--- src/rtl/pentary_pkg.sv ---
// Shared definitions for the pentary crossbar controller: digit codes,
// digit decoding/validation and the controller state encoding.
package pentary_pkg;

    localparam logic [2:0] NEG2 = 3'd0;
    localparam logic [2:0] NEG1 = 3'd1;
    localparam logic [2:0] ZERO = 3'd2;
    localparam logic [2:0] POS1 = 3'd3;
    localparam logic [2:0] POS2 = 3'd4;

    typedef enum logic [2:0] {
        IDLE,
        VERIFY,
        PROG,
        COMPUTE,
        CAL
    } state_t;

    function automatic logic code_valid(input logic [2:0] code);
        return code <= POS2;
    endfunction

    // Four bits wide so that a product of two digits (-4..+4) fits without widening.
    function automatic logic signed [3:0] decode(input logic [2:0] code);
        case (code)
            NEG2:    return -4'sd2;
            NEG1:    return -4'sd1;
            POS1:    return 4'sd1;
            POS2:    return 4'sd2;
            default: return 4'sd0;
        endcase
    endfunction

endpackage

--- src/rtl/crossbar_cell_array.sv ---
// Behavioural memristor crossbar: per-cell pentary level plus stuck flag,
// single-step programming, stuck injection, one cell read and one row read.
module crossbar_cell_array
    import pentary_pkg::*;
#(
    parameter int ROWS = 16,
    parameter int COLS = 16,
    parameter int RAW  = 4,
    parameter int CAW  = 4
) (
    input  logic              clk,
    input  logic              reset,
    input  logic              prog_en,
    input  logic              prog_dir,
    input  logic [RAW-1:0]    prog_row,
    input  logic [CAW-1:0]    prog_col,
    input  logic              stuck_en,
    input  logic [RAW-1:0]    stuck_row,
    input  logic [CAW-1:0]    stuck_col,
    input  logic [RAW-1:0]    rd_row,
    input  logic [CAW-1:0]    rd_col,
    output logic [2:0]        rd_level,
    output logic              rd_stuck,
    input  logic [RAW-1:0]    row_sel,
    output logic [COLS*3-1:0] row_levels
);

    logic [2:0] level [ROWS][COLS];
    logic       stuck [ROWS][COLS];

    // A stuck cell ignores programming pulses; the controller never steps past the target.
    always_ff @(posedge clk) begin
        if (reset) begin
            for (int r = 0; r < ROWS; r++) begin
                for (int c = 0; c < COLS; c++) begin
                    level[r][c] <= ZERO;
                    stuck[r][c] <= 1'b0;
                end
            end
        end else begin
            if (prog_en && !stuck[prog_row][prog_col]) begin
                level[prog_row][prog_col] <= prog_dir ? level[prog_row][prog_col] + 3'd1
                                                      : level[prog_row][prog_col] - 3'd1;
            end
            if (stuck_en) begin
                stuck[stuck_row][stuck_col] <= 1'b1;
            end
        end
    end

    assign rd_level = level[rd_row][rd_col];
    assign rd_stuck = stuck[rd_row][rd_col];

    always_comb begin
        row_levels = '0;
        for (int c = 0; c < COLS; c++) begin
            row_levels[c*3 +: 3] = level[row_sel][c];
        end
    end

endmodule

--- src/rtl/pentary_crossbar_ctrl_v2.sv ---
// Pentary crossbar controller: program-and-verify writes, stuck-cell injection,
// row-sequential saturating matrix-vector multiply and per-row calibration.
module pentary_crossbar_ctrl_v2
    import pentary_pkg::*;
#(
    parameter int ROWS       = 16,
    parameter int COLS       = 16,
    parameter int ACC_W      = 8,
    parameter int MAX_PULSES = 4,
    localparam int RAW  = $clog2(ROWS),
    localparam int CAW  = (COLS > 1) ? $clog2(COLS) : 1,
    localparam int CNTW = $clog2(COLS + 1)
) (
    input  logic                  clk,
    input  logic                  reset,
    input  logic [RAW-1:0]        write_row,
    input  logic [CAW-1:0]        write_col,
    input  logic [2:0]            write_data,
    input  logic                  write_enable,
    input  logic                  inject_stuck,
    input  logic                  compute_enable,
    input  logic [ROWS*3-1:0]     input_vector,
    output logic [COLS*ACC_W-1:0] output_vector,
    output logic                  out_valid,
    output logic                  sat,
    input  logic                  calibrate_enable,
    input  logic [RAW-1:0]        calibrate_row,
    output logic                  calibration_done,
    output logic [CNTW-1:0]       cal_bad_count,
    output logic                  write_done,
    output logic                  write_fail,
    output logic                  ready,
    output logic                  error,
    output logic [7:0]            error_count
);

    localparam int PW = $clog2(MAX_PULSES + 1);
    localparam int IW = (RAW + 1 > CNTW) ? RAW + 1 : CNTW;

    state_t state, state_nxt;

    logic [RAW-1:0]          wr_row_q, cal_row_q;
    logic [CAW-1:0]          wr_col_q;
    logic [2:0]              target_q;
    logic [PW-1:0]           pulses_q;
    logic [IW-1:0]           idx_q;
    logic [ROWS*3-1:0]       x_q;
    logic signed [ACC_W-1:0] acc_q [COLS];
    logic                    sat_q;
    logic [CNTW-1:0]         bad_q;

    logic                    prog_en, prog_dir, stuck_en;
    logic [RAW-1:0]          rd_row, row_sel;
    logic [CAW-1:0]          rd_col;
    logic [2:0]              rd_level;
    logic                    rd_stuck;
    logic [COLS*3-1:0]       row_levels;
    logic                    acc_wr, acc_cmp, acc_cal, wr_ok, wr_bad;
    logic                    cmp_step, cmp_pub, cal_step, cal_pub;

    logic signed [3:0]       x_val;
    logic signed [3:0]       prod [COLS];
    logic signed [ACC_W:0]   sum  [COLS];
    logic                    any_ovf;

    function automatic logic overflowed(input logic signed [ACC_W:0] s);
        return s[ACC_W] != s[ACC_W-1];
    endfunction

    function automatic logic signed [ACC_W-1:0] saturate(input logic signed [ACC_W:0] s);
        if (!overflowed(s)) begin
            return s[ACC_W-1:0];
        end
        return s[ACC_W] ? {1'b1, {(ACC_W-1){1'b0}}} : {1'b0, {(ACC_W-1){1'b1}}};
    endfunction

    crossbar_cell_array #(
        .ROWS(ROWS), .COLS(COLS), .RAW(RAW), .CAW(CAW)
    ) u_cells (
        .clk       (clk),
        .reset     (reset),
        .prog_en   (prog_en),
        .prog_dir  (prog_dir),
        .prog_row  (wr_row_q),
        .prog_col  (wr_col_q),
        .stuck_en  (stuck_en),
        .stuck_row (write_row),
        .stuck_col (write_col),
        .rd_row    (rd_row),
        .rd_col    (rd_col),
        .rd_level  (rd_level),
        .rd_stuck  (rd_stuck),
        .row_sel   (row_sel),
        .row_levels(row_levels)
    );

    // The single cell port serves the write being verified, or the column under calibration.
    assign rd_row   = (state == CAL) ? cal_row_q : wr_row_q;
    assign rd_col   = (state == CAL) ? idx_q[CAW-1:0] : wr_col_q;
    assign row_sel  = idx_q[RAW-1:0];
    assign prog_dir = target_q > rd_level;
    assign ready    = state == IDLE;

    always_ff @(posedge clk) begin
        if (reset) state <= IDLE;
        else       state <= state_nxt;
    end

    always_comb begin
        state_nxt = state;
        prog_en   = 1'b0;
        stuck_en  = 1'b0;
        acc_wr    = 1'b0;
        acc_cmp   = 1'b0;
        acc_cal   = 1'b0;
        wr_ok     = 1'b0;
        wr_bad    = 1'b0;
        cmp_step  = 1'b0;
        cmp_pub   = 1'b0;
        cal_step  = 1'b0;
        cal_pub   = 1'b0;
        case (state)
            IDLE: begin
                if (write_enable) begin
                    if (inject_stuck)                 stuck_en = 1'b1;
                    else if (!code_valid(write_data)) wr_bad   = 1'b1;
                    else begin
                        acc_wr    = 1'b1;
                        state_nxt = VERIFY;
                    end
                end else if (compute_enable) begin
                    acc_cmp   = 1'b1;
                    state_nxt = COMPUTE;
                end else if (calibrate_enable) begin
                    acc_cal   = 1'b1;
                    state_nxt = CAL;
                end
            end
            VERIFY: begin
                if (rd_level == target_q) begin
                    wr_ok     = 1'b1;
                    state_nxt = IDLE;
                end else if (pulses_q < PW'(MAX_PULSES)) begin
                    state_nxt = PROG;
                end else begin
                    wr_bad    = 1'b1;
                    state_nxt = IDLE;
                end
            end
            PROG: begin
                prog_en   = 1'b1;
                state_nxt = VERIFY;
            end
            COMPUTE: begin
                if (idx_q == IW'(ROWS)) begin
                    cmp_pub   = 1'b1;
                    state_nxt = IDLE;
                end else begin
                    cmp_step  = 1'b1;
                end
            end
            CAL: begin
                if (idx_q == IW'(COLS)) begin
                    cal_pub   = 1'b1;
                    state_nxt = IDLE;
                end else begin
                    cal_step  = 1'b1;
                end
            end
            default: state_nxt = IDLE;
        endcase
    end

    always_comb begin
        x_val   = decode(x_q[3*int'(row_sel) +: 3]);
        any_ovf = 1'b0;
        for (int c = 0; c < COLS; c++) begin
            prod[c] = decode(row_levels[c*3 +: 3]) * x_val;
            sum[c]  = (ACC_W+1)'(acc_q[c]) + (ACC_W+1)'(prod[c]);
            any_ovf = any_ovf | overflowed(sum[c]);
        end
    end

    // ---- datapath registers: loaded on accept, updated per scan step ----
    always_ff @(posedge clk) begin
        if (acc_wr) begin
            wr_row_q <= write_row;
            wr_col_q <= write_col;
            target_q <= write_data;
        end
        if (acc_cmp) begin
            x_q   <= input_vector;
            sat_q <= 1'b0;
            for (int c = 0; c < COLS; c++) acc_q[c] <= '0;
        end else if (cmp_step) begin
            sat_q <= sat_q | any_ovf;
            for (int c = 0; c < COLS; c++) acc_q[c] <= saturate(sum[c]);
        end
        if (acc_cal) begin
            cal_row_q <= calibrate_row;
            bad_q     <= '0;
        end else if (cal_step) begin
            bad_q <= bad_q + CNTW'(rd_stuck);
        end
    end

    // ---- control and visible outputs: cleared by reset ----
    always_ff @(posedge clk) begin
        if (reset) begin
            pulses_q         <= '0;
            idx_q            <= '0;
            write_done       <= 1'b0;
            write_fail       <= 1'b0;
            out_valid        <= 1'b0;
            calibration_done <= 1'b0;
            output_vector    <= '0;
            sat              <= 1'b0;
            cal_bad_count    <= '0;
            error            <= 1'b0;
            error_count      <= '0;
        end else begin
            write_done       <= wr_ok;
            write_fail       <= wr_bad;
            out_valid        <= cmp_pub;
            calibration_done <= cal_pub;
            if (wr_bad) begin
                error <= 1'b1;
                if (error_count != 8'hFF) error_count <= error_count + 8'd1;
            end
            if (acc_wr)       pulses_q <= '0;
            else if (prog_en) pulses_q <= pulses_q + PW'(1);
            if (acc_cmp || acc_cal)       idx_q <= '0;
            else if (cmp_step || cal_step) idx_q <= idx_q + IW'(1);
            if (cmp_pub) begin
                sat <= sat_q;
                for (int c = 0; c < COLS; c++) output_vector[c*ACC_W +: ACC_W] <= acc_q[c];
            end
            if (cal_pub) cal_bad_count <= bad_q;
        end
    end

endmodule

--- config.mk ---
export PLATFORM = ihp-sg13g2
export DESIGN_NAME = pentary_crossbar_ctrl_v2
export DESIGN_NICKNAME = d
export VERILOG_FILES = /design/src/rtl/pentary_pkg.sv /design/src/rtl/crossbar_cell_array.sv /design/src/rtl/pentary_crossbar_ctrl_v2.sv
export SDC_FILE = /design/constraint.sdc
export NUM_CORES = 2
export LEC_CHECK = 0
export BUFFER_PORTS_ARGS = -buffer_cell sg13g2_buf_2
export CAP_MARGIN = 20
export CORE_ASPECT_RATIO = 0.75
export CORE_MARGIN = 25
export CORE_UTILIZATION = 55
export DETAILED_ROUTE_END_ITERATION = 10
export GPL_ROUTABILITY_DRIVEN = 1
export PLACE_DENSITY = 0.76
export SLEW_MARGIN = 20
export SYNTH_ARGS = -nofsm -noshare
export SYNTH_HDL_FRONTEND = slang
export SYNTH_SLANG_ARGS = --single-unit
--- constraint.sdc ---
create_clock -name clk -period 2.8 [get_ports clk]
set_clock_uncertainty 0.15 [all_clocks]
set_input_delay 0 -clock clk [delete_from_list [all_inputs] [get_ports clk]]
set_output_delay 0 -clock clk [all_outputs]
set_load 0.005 [all_outputs]
[After elaboration in Yosys (flattened, before gate mapping)]
Memory sizes are Yosys's and may differ from the RTL's. A register that Yosys moved wholly into a read port is not among the register bits.
Index checks and enable logic that the tools add are counted.
Storage, ports and cells
  flip-flop bits (word level): 227
  bits in writable memories: 1152
  input bits: 69
  output and inout bits: 148
  logic and storage cells: 456
  memories kept: 3
Cells by class
  add/sub/neg operators: 22
  $mul: 17
  $lt $le $gt $ge: 8
  equality and inequality tests: 78
  shift-type cells: 1
  multiplexer cells: 240
  bitwise gates (word level): 36
  reductions and logical operators: 32
Memories
  u_cells.level: words 16, bits a word 48, rd ports 3, clocked after Yosys merged registers in 2, write ports 16, RTL line crossbar_cell_array.sv:28  | logic [2:0] level [ROWS][COLS];
  u_cells.stuck: words 16, bits a word 16, rd ports 2, clocked after Yosys merged registers in 1, write ports 16, RTL line crossbar_cell_array.sv:29  | logic stuck [ROWS][COLS];
  acc_q: words 16, bits a word 8, rd ports 16, clocked after Yosys merged registers in 0, write ports 16, RTL line pentary_crossbar_ctrl_v2.sv:48  | logic signed [ACC_W-1:0] acc_q [COLS];
Operator list (count)
  $mux W8: 96
  $pmux W4 S4: 17
  $add A8 B4 Y9: 16
  $mux W48: 3
  $mux W1: 91
  $mul A4 B4 Y4: 16
  $eq A3 B2 Y1 const B: 19
  $eq A3 B1 Y1 const B: 18
  $eq A3 B3 Y1 const B: 18
  $logic_not A3 Y1: 18
  $mux W16: 3
  $reduce_or A48 Y1: 1
  $shiftx A48 B7 Y3: 1
  $mux W3: 12
  $mux W4: 8
  $or A1 B1 Y1: 32
  $bmux W3 S4: 2
  $ne A1 B1 Y1: 16
  $reduce_or A16 Y1: 1
  $ge A5 B5 Y1 const B: 3
  $not A4 Y5: 3
  $demux W3 S4: 1
  $pmux W3 S4: 1
  $lt A5 B1 Y1 const B: 2
  other kinds (27): 36

[Depth between registers and ports, before layout]
  depth after elaboration: 23
  mapped depth: 25

[By module]
A second synthesis with hierarchy kept.
Second synthesis, totals
  cells, all modules: 10477
  area total of the unflattened synthesis: 185036.7 um^2
By module, submodules not included
  crossbar_cell_array: instances 1, cells each 7356, area an instance 141294.1 um^2, sequential area each 50164.5 um^2
  pentary_crossbar_ctrl_v2: instances 1, cells each 3121, area an instance 43742.5 um^2, sequential area each 17391.0 um^2

[Worst setup path after synthesis]
OpenSTA, ideal clock, no wires.
  path kind: flip-flop to flip-flop
  from: register with a tool-made name
  to: memory u_cells.level[0][11] (netlist bit)
  setup time: 122 ps
  data arrival time: 2516 ps
  required time: 2528 ps
  slack: 12 ps
  cell stages (with the launch flop): 17
  buffers on the path: 10
  clock period less this slack: 2788 ps
  cells stage by stage: dfrbpq_1 > buf_2 > buf_4 > buf_2 > buf_4 > buf_4 > buf_2 > buf_4 > mux4_1 > mux4_1 > mux4_1 > mux4_1 > xnor2_1 > buf_4 > buf_8 > buf_8 > mux2_1
RTL lines (RTL line)
  end: declaration: crossbar_cell_array.sv:28

==> out/results.txt <==
fraction of synthesized cell area in xor and xnor cells: 0.6699%
Seq cells post-synth: 1,387
Final Instance Area: 223,500 um2
number of max-cap violations: 0
htree depth: 5
worst vdd ir: 15.53 mV
starting density of the core: 55.26%
largest cells by area after synthesis: dfrbpq_1, mux4_1, mux2_1, o21ai_1, buf_1
hold_sp: output_vector[49]
post-synth cell types: 42
Post-Synthesis Cell Area: 175,500 um2
min cycle time layout: 3.630 ns
Setup TNS: -422.35 ns
WL Metal4: 74,190 um
Post-Place Setup Slack: -0.9184 ns
fin crit share: 129.6%
Simple-Gate Fraction of Synth Area: 15.54%
area fraction in compound gates after synthesis: 10.98%
top cells by count, synth: dfrbpq_1, buf_1, o21ai_1
CTS tree: done
Avg Synthesized Cell Area: 17.28 um2
pins over their fanout limit: 1
initial antenna violation count: 1
Via density: 7.370
failing checks: fanout limit, setup timing
worst slew pin tran: 0.7221 ns
largest net degree at the start of global routing: 17
Seq/Total Area, Yosys: 38.72%
routability cong.: 0.7336
PD cells: 341.2 nW/um2
Final ANT Viol Nets: 0
CP Launch Point: state[2]
worst skew pair latency: 0.47 ns
routed vias: 96.83k
Synth area leader: dfrbpq_1
final-report hold violation count: 0
clk sinks: 1,387
FMAX: 275.5 MHz
die area: 378,700 um2
final setup vio count: 793
Final Routed Wirelength: 580,100 um
path type of the worst min-delay path: reg -> reg
CP Launch Type: register
num rows: 129
vias in the first global route: 87.66k
worst setup margin: -0.8295 ns
cts bufs inserted: 223
layout net count: 13.19k
final slew viol count: 0
dpl hpwl: 423,200 um
area grow syn2layout: 27.36%
WS Path Type: reg -> reg
top-count cell post-synth: dfrbpq_1
Slew HR: 71.20%
DRC violations left: 0
clk buf depth: 4
Die Span X: 702.3 um
Mapped Cells: 10.16k
main combinational cell family by area after synthesis: multiplexers
first-pass iteration count of the detailed router: 5
placed standard-cell area: 197,300 um2
initial drt markers: 11.78k
Root Driver: buf_16
post-synth top area share: 38.72%
worst hold margin: 0.1451 ns
Main synth FF type: dfrbpq_1
port buffer count: 216
Ports: 217
DR WL/cell: 44.16 um
tap cell count: 0
Metal2 Wirelength: 230,100 um
critical path fanouts, max: 7
Leak: 8.051 uW
WP data arrival: 3.82 ns
All-Layer GR Usage: 17.70%
clk slew on worst S/H paths: 0.03 ns
unrepaired setup endpoints after global routing: true
outcome: finished, violations left
Die Span Y: 539.2 um
first-pass GRT wire length: 760,100 um
core area: 317,600 um2
share of cells above drive strength 1: 17.52%
warnings from Yosys: 1
routed wl Metal3: 251,900 um
post-synthesis mux area share: 23.13%
critical path data required time: 2.99 ns
critical path endpoint category: register
reg2reg start: state[2]
total gr overflow: 0
## critical path, cell delays in order (launching register included)
cell and delay [ns]:
dfrbpq_2 0.19, nor2b_2 0.18, buf_8 0.12, buf_8 0.08
nand2_2 0.08, buf_4 0.11, a21oi_2 0.14, buf_1 0.18
nand4_1 0.31, a21oi_1 0.15, nand4_1 0.31, and2_1 0.16
and4_1 0.11, buf_1 0.08, nor2_2 0.06, a221oi_1 0.11
a21oi_2 0.11, mux2_1 0.19, xnor2_1 0.13, buf_8 0.11
buf_8 0.09, buf_8 0.08, buf_16 0.08, buf_8 0.08
mux2_1 0.13
## worst paths after layout
kind	slack, ns	endpoint	cells past startpoint
max	-0.83	u_cells.level[8][2]	24
min	0.15	output_vector[49]	2
max reg2reg	-0.83	u_cells.level[8][2]	24
min reg2reg	0.15	output_vector[49]	2
## final cells by class
class | count | area [um2]
fillers | 12463 | 94100
multi-input cells | 6654 | 90260
flip-flops and latches | 1387 | 67960
repair buffers | 3297 | 43420
clock buffers | 238 | 10800
tie cells | 1387 | 10070
inverters | 174 | 1005
diodes | 1 | 5.443
## layout by cell type, fill, tap and decap left out, drive strengths merged, types with 218 or more instances in the layout
master,netlist,final
dfrbpq,1387,1387
nand2,909,909
nand2b,455,455
a21oi,504,504
mux2,647,647
o21ai,1158,1158
mux4,757,757
nand3,218,218
buf,1939,3396
nor2,459,459
tiehi,1,1387
nor2b,494,494
## repair_timing
action | in CTS | in global routing
setup buffers | 96 | 304
pin swaps | 80 | 531
resized for setup | 234 | 1117
hold buffers | 138 | 1
cloned | 0 | 0
endpoints found under the setup margin | 909 | 914
hold endpoints to repair | 340 | 1
## through the flow
step                      utilization [%]  power, uW  std cells
after detailed placement            62.12      48720      12401
after CTS                           66.92      68400      12873
after global placement              62.11      48350      12398
final                               70.37      76270      13138
after global routing                70.37      76990      13138
after floorplan                         -      41040      11541
## registers in the layout, indices dropped and copies added (netlist names), 5 cells and up, named ones only
register / flops
output_vector: 128
error_count: 8
bad_q: 5
u_cells.level: 768
acc_q: 128
idx_q: 5
x_q: 48
cal_bad_count: 5
u_cells.stuck: 256
## metal layers
layer	share of wire [%]	track usage (%)
Metal5	4.1	2.098
Metal4	13	2.874
Metal3	43	29.68
Metal2	40	36.80
## cell families after synthesis
logic type / Yosys count
other cells: 1
mux: 1404
buf+inv: 2113
xor+xnor: 81
compound gates: 1995
flops: 1387
simple gates: 3174
## where the power goes
group	total, uW	switching (uW)	internal, uW
combinational	30100	12500	17600
sequential	27100	249	26800
clock	19100	6710	12400
total	76300	19500	56800
(Power assumes the default switching activity.)
